--- config.mk ---
export PLATFORM = ihp-sg13g2
export DESIGN_NAME = hog_cell_sequencer
export DESIGN_NICKNAME = d
export VERILOG_FILES = /design/src/rtl/hog_cell_sequencer.sv
export SDC_FILE = /design/constraint.sdc
export NUM_CORES = 1
export LEC_CHECK = 0
export BUFFER_PORTS_ARGS = -buffer_cell sg13g2_buf_2
export CORE_MARGIN = 20
export CORE_UTILIZATION = 54
export CTS_BUF_LIST = sg13g2_buf_8 sg13g2_buf_16
export CTS_CLUSTER_SIZE = 5
export DETAILED_ROUTE_END_ITERATION = 8
export GPL_TIMING_DRIVEN = 1
export PLACE_DENSITY = 0.88
export SKIP_CTS_REPAIR_TIMING = 1
export SYNTH_ARGS = -nofsm -noshare
export SYNTH_HDL_FRONTEND = slang
export SYNTH_SLANG_ARGS = --single-unit
export TNS_END_PERCENT = 20
--- constraint.sdc ---
create_clock -name clk -period 4.4 [get_ports clk]
set_clock_uncertainty 0.2 [all_clocks]
set_input_delay 0.22 -clock clk [delete_from_list [all_inputs] [get_ports clk]]
set_output_delay 0.22 -clock clk [all_outputs]
set_load 0.01 [all_outputs]
--- src/rtl/hog_cell_sequencer.sv ---
// -----------------------------------------------------------------------------
// hog_cell_sequencer
//
// Frame-level controller in front of hog_feature_gen. Cells come in from the
// histogram stage over a valid/ready handshake. They are paced so that at
// least MIN_GAP idle cycles separate two issued cells. Each cell is forwarded
// to the feature generator with its cell index and frame-window address. The
// frame-window address is 0 during the single CLEAR cycle, which clears the
// generator. The sequencer then counts the normalized blocks that come back,
// and uses that count to detect the end of the frame.
//
// Optional feature:
//   HOG_SEQ_WDOG_EN - when defined, a watchdog runs in FLUSH. If no block
//                     arrives for TIMEOUT cycles, it pulses err and abandons
//                     the frame. When undefined, err is tied 0 and FLUSH
//                     waits indefinitely.
//
// Ports:
//   clk         clock
//   rst         synchronous reset, active low
//   start       begin a frame (honoured only in IDLE, not while done is high)
//   cell_bin    upstream cell histogram, 9 bins of BIN_I+BIN_F bits
//   cell_valid  upstream valid
//   cell_ready  sequencer can accept a cell (combinational)
//   fg_addr_fw  frame-window address to feature gen, 0 = clear
//   fg_address  cell index to feature gen
//   fg_bin      registered histogram to feature gen
//   fg_valid    histogram valid to feature gen
//   fg_o_valid  block-feature valid from feature gen
//   busy        high from CLEAR through FLUSH
//   blk_cnt     blocks received this frame (saturates at N_BLK)
//   done        one-cycle pulse, frame complete
//   err         one-cycle pulse, watchdog expired
// -----------------------------------------------------------------------------
module hog_cell_sequencer #(
    parameter int ADDR_W    = 10,
    parameter int BIN_I     = 16,
    parameter int BIN_F     = 16,
    parameter int BID_W     = 13,
    parameter int CELL_COLS = 40,
    parameter int CELL_ROWS = 20,
    parameter int MIN_GAP   = 2,
    parameter int TIMEOUT   = 1023
) (
    input  logic                         clk,
    input  logic                         rst,
    input  logic                         start,
    input  logic [9*(BIN_I+BIN_F)-1:0]   cell_bin,
    input  logic                         cell_valid,
    output logic                         cell_ready,
    output logic [ADDR_W-1:0]            fg_addr_fw,
    output logic [ADDR_W-1:0]            fg_address,
    output logic [9*(BIN_I+BIN_F)-1:0]   fg_bin,
    output logic                         fg_valid,
    input  logic                         fg_o_valid,
    output logic                         busy,
    output logic [BID_W-1:0]             blk_cnt,
    output logic                         done,
    output logic                         err
);

    localparam int BIN_W  = 9 * (BIN_I + BIN_F);
    localparam int N_CELL = CELL_COLS * CELL_ROWS;
    localparam int N_BLK  = (CELL_COLS - 1) * (CELL_ROWS - 1);
    localparam int GAP_W  = (MIN_GAP > 0) ? $clog2(MIN_GAP + 1) : 1;

    localparam logic [ADDR_W-1:0] LAST_CELL = ADDR_W'(N_CELL - 1);
    localparam logic [BID_W-1:0]  BLK_FULL  = BID_W'(N_BLK);
    localparam logic [GAP_W-1:0]  GAP_LOAD  = GAP_W'(MIN_GAP);

    // The frame must fit the address space: fg_addr_fw reaches N_CELL.
    if (N_CELL >= (2 ** ADDR_W) || TIMEOUT < 1) begin : g_bad_cfg
        $error("hog_cell_sequencer: N_CELL must be < 2**ADDR_W and TIMEOUT >= 1");
    end

    typedef enum logic [1:0] {
        IDLE  = 2'd0,
        CLEAR = 2'd1,
        RUN   = 2'd2,
        FLUSH = 2'd3
    } state_t;

    state_t              state, state_n;
    logic [ADDR_W-1:0]   cell_idx, cell_idx_n;
    logic [GAP_W-1:0]    gap_cnt, gap_n;
    logic [ADDR_W-1:0]   fw_n, addr_n;
    logic [BIN_W-1:0]    bin_n;
    logic [BID_W-1:0]    blk_n;
    logic                valid_n, done_n, busy_n;
    logic                accept, blk_hit;

`ifdef HOG_SEQ_WDOG_EN
    localparam int             WD_W   = $clog2(TIMEOUT + 1);
    localparam logic [WD_W-1:0] WD_LIM = WD_W'(TIMEOUT - 1);

    // Counts cycles since the last block (or FLUSH entry); the value 1 marks
    // the first cycle after that event, so err lands TIMEOUT cycles later.
    logic [WD_W-1:0] wdog, wdog_n;
    logic            err_n;
`endif

    assign cell_ready = (state == RUN) && (gap_cnt == '0);
    assign accept     = cell_valid && cell_ready;
    // Blocks count only once the generator has been cleared, and stop at the
    // frame total so stray extra pulses cannot wrap the counter.
    assign blk_hit    = fg_o_valid && (state == RUN || state == FLUSH) && (blk_cnt != BLK_FULL);

    always_comb begin
        // NOTE: every signal written here gets a default first so no path infers a latch.
        state_n    = state;
        cell_idx_n = cell_idx;
        gap_n      = gap_cnt;
        fw_n       = fg_addr_fw;
        addr_n     = fg_address;
        bin_n      = fg_bin;
        blk_n      = blk_cnt;
        valid_n    = 1'b0;
        done_n     = 1'b0;
`ifdef HOG_SEQ_WDOG_EN
        wdog_n     = wdog;
        err_n      = 1'b0;
`endif

        if (gap_cnt != '0) begin
            gap_n = gap_cnt - 1'b1;
        end
        if (blk_hit) begin
            blk_n = blk_cnt + 1'b1;
        end

        unique case (state)
            IDLE: begin
                fw_n = '0;
                // A start coinciding with the done pulse belongs to the old
                // frame's handshake and is dropped.
                if (start && !done) begin
                    state_n    = CLEAR;
                    cell_idx_n = '0;
                    blk_n      = '0;
                    gap_n      = '0;
                end
            end

            CLEAR: begin
                fw_n    = '0;
                state_n = RUN;
            end

            RUN: begin
                if (accept) begin
                    valid_n    = 1'b1;
                    bin_n      = cell_bin;
                    addr_n     = cell_idx;
                    fw_n       = cell_idx + 1'b1;
                    cell_idx_n = cell_idx + 1'b1;
                    gap_n      = GAP_LOAD;
                    if (cell_idx == LAST_CELL) begin
                        state_n = FLUSH;
`ifdef HOG_SEQ_WDOG_EN
                        wdog_n  = WD_W'(1);
`endif
                    end
                end
            end

            FLUSH: begin
                // blk_n already includes a pulse arriving this cycle.
                if (blk_n == BLK_FULL) begin
                    state_n = IDLE;
                    done_n  = 1'b1;
                    fw_n    = '0;
                end
`ifdef HOG_SEQ_WDOG_EN
                else if (fg_o_valid) begin
                    wdog_n = WD_W'(1);
                end else if (wdog >= WD_LIM) begin
                    state_n = IDLE;
                    err_n   = 1'b1;
                    fw_n    = '0;
                end else begin
                    wdog_n = wdog + 1'b1;
                end
`endif
            end

            default: state_n = IDLE;
        endcase

        busy_n = (state_n != IDLE);
    end

    always_ff @(posedge clk) begin
        if (!rst) begin
            // NOTE: fg_bin is a wide datapath register, but it is reset as well so every output reads 0 out of reset.
            state      <= IDLE;
            cell_idx   <= '0;
            gap_cnt    <= '0;
            fg_addr_fw <= '0;
            fg_address <= '0;
            fg_bin     <= '0;
            fg_valid   <= 1'b0;
            blk_cnt    <= '0;
            busy       <= 1'b0;
            done       <= 1'b0;
        end else begin
            // NOTE: state updates use non-blocking assignments so every register samples pre-edge values.
            state      <= state_n;
            cell_idx   <= cell_idx_n;
            gap_cnt    <= gap_n;
            fg_addr_fw <= fw_n;
            fg_address <= addr_n;
            fg_bin     <= bin_n;
            fg_valid   <= valid_n;
            blk_cnt    <= blk_n;
            busy       <= busy_n;
            done       <= done_n;
        end
    end

`ifdef HOG_SEQ_WDOG_EN
    always_ff @(posedge clk) begin
        if (!rst) begin
            wdog <= '0;
            err  <= 1'b0;
        end else begin
            wdog <= wdog_n;
            err  <= err_n;
        end
    end
`else
    assign err = 1'b0;
`endif

endmodule

==> results of run 1 <==
critical path, cell delays in order (launching register included):
cell	delay, ns
sg13g2_dfrbpq_1	0.24
sg13g2_nor2b_1	0.28
sg13g2_and3_1	0.35
sg13g2_buf_1	0.27
sg13g2_buf_1	0.20
sg13g2_buf_1	0.16
sg13g2_buf_1	0.21
sg13g2_buf_1	0.22
sg13g2_buf_1	0.24
sg13g2_nand2_1	0.12
sg13g2_a21oi_1	0.15
kinds of logic after synthesis:
logic type,count (synthesis)
simple gates,714
compound gates,340
flops,338
buf+inv,133
xor+xnor,20
other cells,2
mux,1
cell usage after synthesis (all sizes together):
master,n,share of area (%)
and4,1,0.055
nand3,22,0.75
nand3b,2,0.096
nand4,8,0.33
inv,8,0.16
mux2,1,0.075
or2,2,0.068
dfrbpq,338,62
xnor2,13,0.71
nor2,27,0.74
o21ai,25,0.86
and2,12,0.41
a21oi,312,11
tielo,1,0.027
xor2,7,0.38
tiehi,1,0.027
or3,4,0.19
a21o,2,0.096
nand2,616,17
nor3,6,0.23
or4,2,0.11
nor4,5,0.25
nor2b,3,0.10
nand2b,2,0.068
and3,2,0.096
buf,125,4.1
a22oi,1,0.041
area by class of cell:
type | count | area [µm²] | share of cell area (%)
multi-input cells | 1075 | 8800 | 20.1
tie cells | 339 | 2460 | 5.63
inverters | 8 | 43.5 | 0.0997
clock inverters | 1 | 7.26 | 0.0166
clock buffers | 97 | 4380 | 10.0
repair buffers | 1060 | 11400 | 26.2
flip-flops and latches | 338 | 16600 | 37.9
registers in the layout, indices dropped and copies added (netlist names):
register    flops
done            1
fg_address     10
fg_bin        288
cell_idx       10
fg_addr_fw     10
gap_cnt         2
busy            1
fg_valid        1
blk_cnt        13
state           2
per-stage QoR:
step | total power, W | utilization, % | hold slack [ns] | cell area (µm²) | cells
detailed placement | 0.00474 | 72.5 | 0.0695 | 34600 | 2531
finish | 0.00954 | 91.6 | 0.0312 | 43700 | 2918
CTS | 0.00913 | 81.7 | -0.246 | 39000 | 2629
global route | 0.00965 | 91.6 | 0.0287 | 43700 | 2918
floorplan | 0.00452 | - | 0.0479 | 28900 | 1885
global placement | 0.00472 | 72.5 | 0.0570 | 34600 | 2531
routing by layer:
layer / track usage (%) / vias up / part of all wire (%)
Metal1: - / 7703 / -
Metal4: 1.97 / 88 / 18
Metal2: 42.5 / 9641 / 45
Metal5: 0 / - / 0.46
Metal3: 23.1 / 2420 / 37
power by group:
part           switching (W)  total, W  internal (W)
Clock                0.00137   0.00455       0.00318
Sequential         0.0000458   0.00433       0.00428
Combinational       0.000358  0.000659      0.000301
Total                0.00178   0.00954       0.00776
worst min-delay path by stage:
stage,start,end
2_1_floorplan,gap_cnt[0]$_SDFF_PN0_,gap_cnt[0]$_SDFF_PN0_
3_3_place_gp,gap_cnt[0]$_SDFF_PN0_,gap_cnt[0]$_SDFF_PN0_
3_5_place_dp,gap_cnt[0]$_SDFF_PN0_,gap_cnt[0]$_SDFF_PN0_
4_1_cts,cell_bin[14],fg_bin[14]$_SDFFE_PN0P_
5_1_grt,cell_valid,cell_idx[4]$_SDFFE_PN0P_
6_report,cell_valid,cell_idx[4]$_SDFFE_PN0P_
==> parameters.txt, run 1 <==
Parameter                              Value

Clock tree
  Clk sink count    between 300 and 400
  Maximum count of clock buffers along a single path    3
  Cell chosen for the clock root    sg13g2_buf_8
  Clock insertion delay at the later pin of the skew report    0.39 ns
  CTS tree    done
  H-Tree Level Count    4
  CTS clock-pin slew for the worst setup and hold paths    0.02 ns
  Total CTS buffers    85

Final layout
  # diodes    0
  Net total in the final layout    3200
  Share of cells above drive strength 1    24.6%
  Commonest cells after routing, fill and taps aside    617 x sg13g2_buf_2, 616 x sg13g2_nand2_1, 338 x sg13g2_dfrbpq_1, 338 x sg13g2_tiehi, 312 x sg13g2_a21oi_1
  Growth of design area from synthesis to finish    64.8%
  Most common cell after layout, fill and taps aside    sg13g2_buf_2
  Layout fillers    902

Routing
  Wire length on Metal4    21900 µm
  Number of DRC violations after detailed-routing iteration 0    2667
  First-pass detailed-route iteration total    5
  DR WL Metal3    45100 µm
  Number of remaining DRC errors    0
  Wirelength per Cell    41.9 µm
  Via density    roughly 7
  Number of antenna-violating nets in the routed design    0
  Via total after detailed routing    roughly 20000
  WL final    122000 µm
  Routed length on Metal2    roughly 55000 µm

STA
  Rel. slew slack    84.3%
  Count of final max-slew check failures    0
  Setup-failing EPs final    0
  Final worst-path cycle share    63.8%
  Number of hold-slack violations in the final timing report    0
  Pins over their fanout limit    1
  Min setup slack post-route    1.59 ns
  Worst Max-Slew Pin Slew    0.394 ns
  Setup Total Neg Slack    0 ns
  Minimum clock period after layout    2.81 ns
  Top achievable clock speed    approximately 0.36 GHz
  Unrepaired setup endpoints after global routing    false

Setup path
  Critical Path Start    state[0]$_SDFF_PN0_
  Worst path arrival time    2.84 ns
  Reg2Reg Launch Point    state[0]$_SDFF_PN0_
  Path depth of the worst reg2reg path    10
  Sort of element at the end of the critical path    flop
  Startpoint-to-endpoint class of the critical path    flop to flop
  Timing endpoint of the critical path    fg_bin[95]$_SDFFE_PN0P_
  Startpoint type of the worst setup path    flop
  Crit path max fanout    8
  Reg2Reg Capture Point    fg_bin[95]$_SDFFE_PN0P_
  Req. time, crit path    4.43 ns
  Minimum setup slack among reg-to-reg paths    1.59 ns

Floorplan
  Tap Count    0
  Die area    about 68000 µm²
  Row cnt    57
  Die Ht    about 260 µm
  Core Region    47700 µm²
  IO Count    619
  Starting Density    between 50% and 60%
  Floorplan die width    262 µm

Synth
  Cells after synthesis    1548
  Yosys Warn Count    1
  Simple logic cell fraction of the synthesized area    20.4%
  Share of the synthesized area in compound gates (AO/OA/AOI/OAI)    11.7%
  Yosys reg bits    between 300 and 400
  Multiplexer area fraction after synthesis    0.0753%
  Share of the yosys chip area belonging to registers    62.5%
  Mean instance size in the synthesized netlist    17.1 µm²
  Dominant combinational cell family by area after synthesis    simple AND/OR/NAND/NOR gates
  Cell area after technology mapping    26500 µm²
  Cell variety after synth    33
  Xor and xnor area share after synthesis    1.10%

Power
  Cell area power density    218 nW/µm²
  Peak ir drop on the vdd network    ~3.9 mV
  Leakage Power    785 nW

Worst hold path
  Type of the tightest min-delay check    primary input to flop
  Depth of the worst hold-timing path    4

Status
  Failing checks    fanout limit
  Status    finished with violations

Global route
  Maximum number of pins on one net before global-route repair    17
  Global-route wire length before repair    127000 µm
  Initial antenna violation count    0
  Final global-route overflow total    0
  Vias in the first global route    roughly 15000
  Total routing usage reported by global routing    16.3%

Place
  Placed wire-length estimate after detailed placement    62100 µm
  Worst setup timing slack at the placement stage    2.04 ns
  Global placement routability congestion    between 0.6 and 0.7
  Count of buffers from port buffering    just over 600

Job
  Max-cap check violation count    0
Power figures use the tool's default switching activity.
==> inputs of run 2 (changes only) <==
--- a/config.mk
+++ b/config.mk
@@ -7,12 +7,12 @@
 export LEC_CHECK = 0
 export BUFFER_PORTS_ARGS = -buffer_cell sg13g2_buf_2
 export CORE_MARGIN = 20
-export CORE_UTILIZATION = 54
+export CORE_UTILIZATION = 45
 export CTS_BUF_LIST = sg13g2_buf_8 sg13g2_buf_16
 export CTS_CLUSTER_SIZE = 5
 export DETAILED_ROUTE_END_ITERATION = 8
 export GPL_TIMING_DRIVEN = 1
-export PLACE_DENSITY = 0.88
+export PLACE_DENSITY = 0.78
 export SKIP_CTS_REPAIR_TIMING = 1
 export SYNTH_ARGS = -nofsm -noshare
 export SYNTH_HDL_FRONTEND = slang
==> constraint.sdc (replaced) <==
create_clock -name clk -period 2.4 [get_ports clk]
set_clock_uncertainty 0.2 [all_clocks]
set_input_delay 0.12 -clock clk [delete_from_list [all_inputs] [get_ports clk]]
set_output_delay 0.12 -clock clk [all_outputs]
set_load 0.01 [all_outputs]
==> run 2 against run 1 <==
Against the previous run:
- the flow still finishes with violations (fanout limit)
- hold slack improved by 0.045 ns
- global-route usage fell by 4.3 points
- non-clock buffer count rose by 17
- sequential power rose by 83%
- register-to-register slack got worse by 1.2 ns
- sequential share of layout area fell by 0.19 points
- critical path depth fell by 2
- setup slack got worse by 1.2 ns
- critical path type unchanged
==> parameters.txt, run 2 (same netlist as run 1, synthesis figures left out) <==
Parameter                              Value

Setup path
  Sequence of cells on the critical path    nor2b_1, and3_1, buf_8, buf_1, buf_1, buf_1, nand2_1, a21oi_1
  Crit. path cell count    8
  CP dominant cell by count    sg13g2_buf_1
  Largest stage delay, worst path    0.28 ns
  Sort of element at the end of the critical path    flop
  Crit path max fanout    8
  Number of buffer and inverter instances along the worst setup path    4
  Startpoint type of the worst setup path    flop
  Critical Path Start    state[1]$_SDFF_PN0_
  Req. time, crit path    2.45 ns
  Cell family with the largest share of critical-path delay    buffers and inverters
  Reg2Reg Launch Point    state[1]$_SDFF_PN0_
  Reg2Reg Capture Point    fg_bin[41]$_SDFFE_PN0P_
  Path depth of the worst reg2reg path    8
  Minimum setup slack among reg-to-reg paths    around 0.44 ns
  Cell type of the slowest stage on the worst timing path    sg13g2_nor2b_1
  Timing endpoint of the critical path    fg_bin[41]$_SDFFE_PN0P_
  Startpoint-to-endpoint class of the critical path    flop to flop
  Worst path arrival time    2.01 ns

STA
  Worst hold slack    about 0.077 ns
  Minimum clock period after layout    1.96 ns
  Number of hold-slack violations in the final timing report    0
  Worst Max-Slew Pin Slew    0.339 ns
  Count of final max-slew check failures    0
  Unrepaired setup endpoints after global routing    false
  Final worst-path cycle share    around four fifths
  Setup Total Neg Slack    0 ns
  Top achievable clock speed    0.510 GHz
  Pins over their fanout limit    1
  Setup-failing EPs final    0
  Rel. slew slack    86.5%
  Min setup slack post-route    0.439 ns

Final layout
  Registers with the highest flip-flop counts    fg_bin: 288 flops, blk_cnt: 13 flops
  Most common cell after layout, fill and taps aside    sg13g2_buf_2
  Non-filler cells in the finished layout    about 2900
  Reg with most FFs    fg_bin
  Net total in the final layout    about 3200
  Final instance area    43900 µm²
  Layout fillers    2123
  # diodes    0
  Growth of design area from synthesis to finish    65.6%
  Commonest cells after routing, fill and taps aside    630 x sg13g2_buf_2, 616 x sg13g2_nand2_1, 338 x sg13g2_dfrbpq_1, 338 x sg13g2_tiehi, 312 x sg13g2_a21oi_1
  Number of flip-flops under the largest register name    288
  Share of cells above drive strength 1    about a quarter

Routing
  First-pass detailed-route iteration total    5
  Number of DRC violations after detailed-routing iteration 0    approximately 1600
  Via density    around 5.8
  Number of antenna-violating nets in the routed design    0
  Number of remaining DRC errors    0
  WL final    96200 µm
  Via total after detailed routing    17200
  Wirelength per Cell    32.8 µm

Worst hold path
  Type of the tightest min-delay check    flop to flop
  Launch instance of the worst min-delay path    gap_cnt[0]$_SDFF_PN0_

Floorplan
  Tap Count    0
  Row cnt    63
  IO Count    619
  Core Region    57700 µm²
  Starting Density    45.9%
  Floorplan die width    283 µm
  Die area    79900 µm²
  Die Ht    283 µm

Power
  Peak ir drop on the vdd network    12.6 mV
  Leakage Power    1310 nW
  Cell area power density    roughly 390 nW/µm²

Clock tree
  H-Tree Level Count    4
  Total CTS buffers    85
  Cell chosen for the clock root    sg13g2_buf_8
  Maximum count of clock buffers along a single path    3
  CTS clock-pin slew for the worst setup and hold paths    0.02 ns
  Clock insertion delay at the later pin of the skew report    between 0.3 and 0.4 ns
  CTS tree    done
  Clk sink count    338

Place
  Worst setup timing slack at the placement stage    0.533 ns
  Placed wire-length estimate after detailed placement    between 60000 and 70000 µm
  Count of buffers from port buffering    617
  Global placement routability congestion    0.649
  Cell total after placement    2544
  Instance area at placement    34700 µm²

Status
  Failing checks    fanout limit
  Status    finished with violations

Global route
  Initial antenna violation count    0
  Maximum number of pins on one net before global-route repair    17
  Vias in the first global route    14300
  Final global-route overflow total    0
  Global-route wire length before repair    110000 µm
  Total routing usage reported by global routing    12.0%

Job
  Max-cap check violation count    0
[run 2: stage by stage]
step           total power, W  utilization, %
6_report               0.0171            76.0
3_5_place_dp          0.00870            60.2
4_1_cts                0.0167            67.8
5_1_grt                0.0175            76.0
2_1_floorplan         0.00829               -
3_3_place_gp          0.00868            60.2
[run 2: per-layer routing]
layer | vias to the layer above | global-route usage (%) | routed length, µm
Metal1 | 7752 | - | -
Metal2 | 8247 | 31.0 | 50800
Metal3 | 1140 | 18.3 | 36300
Metal4 | 18 | 0.226 | 9060
Metal5 | - | 0 | 88
[run 2: worst min path at each step]
stage,to,depth (start not counted)
after floorplan,state[1]$_SDFF_PN0_,2
after global placement,gap_cnt[0]$_SDFF_PN0_,1
after detailed placement,gap_cnt[0]$_SDFF_PN0_,1
after CTS,fg_bin[283]$_SDFFE_PN0P_,3
after global routing,fg_bin[211]$_SDFFE_PN0P_,4
final,gap_cnt[0]$_SDFF_PN0_,1
[run 2: cell type report]
type / count / area [µm²] / share of cell area [%]
clock buffer: 97 / 4380 / 9.97
multi-input combinational: 1075 / 8800 / 20.0
inverter: 8 / 43.5 / 0.0992
sequential: 338 / 16600 / 37.7
timing repair buffer: 1077 / 11700 / 26.5
tie: 339 / 2460 / 5.60
clock inverter: 1 / 7.26 / 0.0165
[run 2: report_power, final]
group / internal, W / switching (W) / total [W]
registers: 0.00785 / 0.0000675 / 0.00792
logic: 0.000562 / 0.000567 / 0.00113
clock network: 0.00582 / 0.00227 / 0.00809
total: 0.0142 / 0.00291 / 0.0171
==> inputs of run 3 (changes only) <==
--- a/config.mk
+++ b/config.mk
@@ -5,14 +5,15 @@
 export SDC_FILE = /design/constraint.sdc
 export NUM_CORES = 1
 export LEC_CHECK = 0
+export ABC_AREA = 1
 export BUFFER_PORTS_ARGS = -buffer_cell sg13g2_buf_2
 export CORE_MARGIN = 20
-export CORE_UTILIZATION = 45
+export CORE_UTILIZATION = 50
 export CTS_BUF_LIST = sg13g2_buf_8 sg13g2_buf_16
 export CTS_CLUSTER_SIZE = 5
 export DETAILED_ROUTE_END_ITERATION = 8
 export GPL_TIMING_DRIVEN = 1
-export PLACE_DENSITY = 0.78
+export PLACE_DENSITY = 0.82
 export SKIP_CTS_REPAIR_TIMING = 1
 export SYNTH_ARGS = -nofsm -noshare
 export SYNTH_HDL_FRONTEND = slang
==> constraint.sdc (replaced) <==
create_clock -name clk -period 1.91 [get_ports clk]
set_clock_uncertainty 0.2 [all_clocks]
set_input_delay 0.0955 -clock clk [delete_from_list [all_inputs] [get_ports clk]]
set_output_delay 0.0955 -clock clk [all_outputs]
set_load 0.01 [all_outputs]
==> run 3 against run 2 <==
Against the previous run:
- the flow finishes with violations (fanout limit, setup timing)
- largest cell class unchanged
- synthesized cell count is 0.58% higher
- maximum frequency is 15% lower
- hold slack worse by 0.043 ns
- utilization is 11 points higher
- global-route usage is 1.7 points higher
- critical path depth is 10 higher
- setup slack worse by 0.83 ns
- critical path type unchanged
- power is 31% higher
- area after synthesis is 1.1% lower
- design area is 1.5% higher
- largest power group unchanged
==> parameters.txt, run 3 <==
Parameter                              Value

Final layout
  Registers with the highest flip-flop counts    fg_bin: 288 flops, blk_cnt: 13 flops
  Combined area of the multi-input logic cells    7030 µm²
  Growth of design area from synthesis to finish    69.9%
  # diodes    0
  Reg with most FFs    fg_bin
  Most common cell after layout, fill and taps aside    sg13g2_buf_2
  Post-route core utilization    between 80% and 90%
  Area taken by flip-flops and latches    16600 µm²
  Number of flip-flops under the largest register name    288
  Layout fillers    between 1000 and 1500
  Share of cells above drive strength 1    around a quarter
  Commonest cells after routing, fill and taps aside    636 x sg13g2_buf_2, 338 x sg13g2_tiehi, 335 x sg13g2_dfrbpq_1
  Final instance area    44500 µm²
  Net total in the final layout    roughly 3300

STA
  Setup Total Neg Slack    -4.93 ns
  Count of final max-slew check failures    0
  Top achievable clock speed    0.434 GHz
  Setup-failing EPs final    26
  Pins over their fanout limit    1
  Worst Max-Slew Pin Slew    0.345 ns
  Rel. slew slack    between 80% and 90%
  Unrepaired setup endpoints after global routing    true
  Minimum clock period after layout    2.30 ns
  Min setup slack post-route    -0.392 ns
  Number of hold-slack violations in the final timing report    0
  Final worst-path cycle share    121%

Setup path
  Sequence of cells on the critical path    inv_2, nand3_1, nor2_2, nand2_2, nand4_1, buf_1, nor4_2, nand4_1, nand2_1, nand2_2, nor2_2, nand3_1, buf_4, a21oi_2, buf_8, buf_8, nor2_1, nor2_1
  Startpoint-to-endpoint class of the critical path    flop to flop
  Worst path arrival time    about 2.4 ns
  Startpoint type of the worst setup path    flop
  Number of buffer and inverter instances along the worst setup path    5
  Largest stage delay, worst path    0.23 ns
  Minimum setup slack among reg-to-reg paths    -0.39 ns
  Cell type of the slowest stage on the worst timing path    sg13g2_nand4_1
  Req. time, crit path    1.98 ns
  Cell family with the largest share of critical-path delay    simple AND/OR/NAND/NOR gates
  Sort of element at the end of the critical path    flop
  Crit path max fanout    8

Clock tree
  Maximum count of clock buffers along a single path    3
  Total CTS buffers    85
  Clock insertion delay at the later pin of the skew report    0.40 ns
  Clk sink count    338
  CTS clock-pin slew for the worst setup and hold paths    0.02 ns
  CTS tree    done
  Cell chosen for the clock root    sg13g2_buf_8
  H-Tree Level Count    4

Global route
  Maximum number of pins on one net before global-route repair    17
  Total routing usage reported by global routing    13.8%
  Final global-route overflow total    0
  Global-route wire length before repair    114000 µm
  Vias in the first global route    14500
  Initial antenna violation count    0

Floorplan
  Die area    72400 µm²
  Core Region    51000 µm²
  IO Count    619
  Floorplan die width    around 270 µm
  Die Ht    ~270 µm
  Starting Density    51.5%
  Row cnt    slightly below 60
  Tap Count    0

Synth
  Yosys Warn Count    1
  Cells after synthesis    ~1600
  Cell area after technology mapping    roughly 26000 µm²
  Post-synth top flop    sg13g2_dfrbpq_1
  Mean instance size in the synthesized netlist    16.8 µm²
  Synth area leaders    sg13g2_dfrbpq_1 63%, sg13g2_a21oi_1 11%, sg13g2_o21ai_1 11%
  Most common cell in the netlist    sg13g2_dfrbpq_1
  Share of the yosys chip area belonging to registers    between 60% and 70%
  Largest area contributor in the netlist    sg13g2_dfrbpq_1
  Cell variety after synth    29
  Yosys reg bits    338
  Commonest cells post-synth    338 x sg13g2_dfrbpq_1, 331 x sg13g2_inv_1, 316 x sg13g2_a21oi_1
  Fraction of synthesized cell area taken by the top area cell type    63.1%

Worst hold path
  Type of the tightest min-delay check    primary input to flop

Power
  Net load switching power    0.00423 W
  Relative contribution of combinational cells to total power    roughly 8.4%
  Leakage Power    951 nW
  Sequential group share of total power    between 40 and 50%
  Total power draw    0.0225 W
  Design internal power    roughly 0.018 W
  Switching power share of the total    18.8%
  Power share of the clock group    46.1%
  Peak ir drop on the vdd network    6.28 mV
  Cell area power density    a little over 500 nW/µm²

Routing
  Via total after detailed routing    roughly 19000
  Via density    6.36
  Wire length on Metal4    around 17000 µm
  Wirelength per Cell    between 30 and 40 µm
  First-pass detailed-route iteration total    5
  Number of antenna-violating nets in the routed design    0
  DR WL Metal3    41100 µm
  Routed length on Metal2    54900 µm
  Number of DRC violations after detailed-routing iteration 0    between 2000 and 2500
  WL final    roughly 110000 µm
  Number of remaining DRC errors    0
  Uppermost routed layer    Metal5

Status
  Status    finished with violations
  Failing checks    fanout limit, setup timing

Place
  Instance area at placement    between 30000 and 40000 µm²
  Global placement routability congestion    around 0.65
  Placed wire-length estimate after detailed placement    about 63000 µm
  Count of buffers from port buffering    around 620

Job
  Max-cap check violation count    0
-- run 3: cell count changes after synthesis, moves of 7 or more --
| cell | before | now |
|---|---|---|
| sg13g2_nand3_1 | 22 | 11 |
| sg13g2_nand2_1 | 616 | 32 |
| sg13g2_nor2_1 | 27 | 51 |
| sg13g2_buf_1 | 61 | 104 |
| sg13g2_nor3_1 | 5 | 12 |
| sg13g2_buf_2 | 60 | 1 |
| sg13g2_inv_1 | 8 | 331 |
| sg13g2_and2_1 | 12 | 1 |
| sg13g2_xor2_1 | 7 | 0 |
| sg13g2_o21ai_1 | 25 | 311 |
| sg13g2_xnor2_1 | 13 | 2 |
| sg13g2_nand2_2 | 0 | 9 |
-- run 3: cell families (layout without fill, tap and decap cells) --
logic type	Yosys count	in the layout	share of synthesized area, %
simple gates	144	144	4.73
other cells	2	339	0.0554
buf+inv	444	1580	10.3
flops	338	338	63.1
xor+xnor	2	2	0.111
compound gates	627	627	21.7
-- run 3: area by class of cell --
| type | count | area share, % |
|---|---|---|
| multi-input combinational | 773 | 15.8 |
| inverter | 335 | 4.15 |
| tie | 339 | 5.52 |
| sequential | 338 | 37.2 |
| timing repair buffer | 1143 | 27.5 |
| clock buffer | 97 | 9.83 |
| clock inverter | 5 | 0.0652 |
-- run 3: per-stage QoR --
step	hold slack [ns]	setup WS, ns	std cells
floorplan	0.0333	-0.0540	1894
global placement	0.0640	-0.107	2622
detailed placement	0.0730	-0.284	2623
CTS	-0.341	-0.300	2725
global route	0.0119	-0.516	3030
finish	0.0341	-0.392	3030
-- run 3: final timing paths --
| kind | to | startpoint | depth (start not counted) |
|---|---|---|---|
| worst max-delay path | fg_addr_fw[7]$_SDFFE_PN0P_ | blk_cnt[1]$_SDFF_PN0_ | 18 |
| worst min-delay path | blk_cnt[0]$_SDFF_PN0_ | fg_o_valid | 8 |
| worst max register to register | fg_addr_fw[7]$_SDFFE_PN0P_ | blk_cnt[1]$_SDFF_PN0_ | 18 |
| worst min register to register | fg_bin[24]$_SDFFE_PN0P_ | fg_bin[24]$_SDFFE_PN0P_ | 2 |
-- run 3: power groups by stage --
stage | Combinational, W | Sequential, W | Clock (W)
global route | 0.00198 | 0.0102 | 0.0106
floorplan | 0.000494 | 0.0103 | 0
detailed placement | 0.00124 | 0.0102 | 0
global placement | 0.00120 | 0.0102 | 0
finish | 0.00188 | 0.0102 | 0.0104
CTS | 0.00127 | 0.0102 | 0.0101
-- run 3: worst register-to-register path: stages (launching register included) --
cell and delay, ns:
sg13g2_dfrbpq_1 0.20, sg13g2_inv_2 0.04, sg13g2_nand3_1 0.06, sg13g2_nor2_2 0.05, sg13g2_nand2_2 0.05, sg13g2_nand4_1 0.16
sg13g2_buf_1 0.12, sg13g2_nor4_2 0.21, sg13g2_nand4_1 0.23, sg13g2_nand2_1 0.11, sg13g2_nand2_2 0.08, sg13g2_nor2_2 0.07
sg13g2_nand3_1 0.10, sg13g2_buf_4 0.11, sg13g2_a21oi_2 0.09, sg13g2_buf_8 0.11, sg13g2_buf_8 0.07, sg13g2_nor2_1 0.03
sg13g2_nor2_1 0.06
-- run 3: metal layers --
metal	up-vias	track usage, %
Metal1	7895	-
Metal2	9291	35.7
Metal3	2027	20.5
Metal4	58	0.606
Metal5	-	0
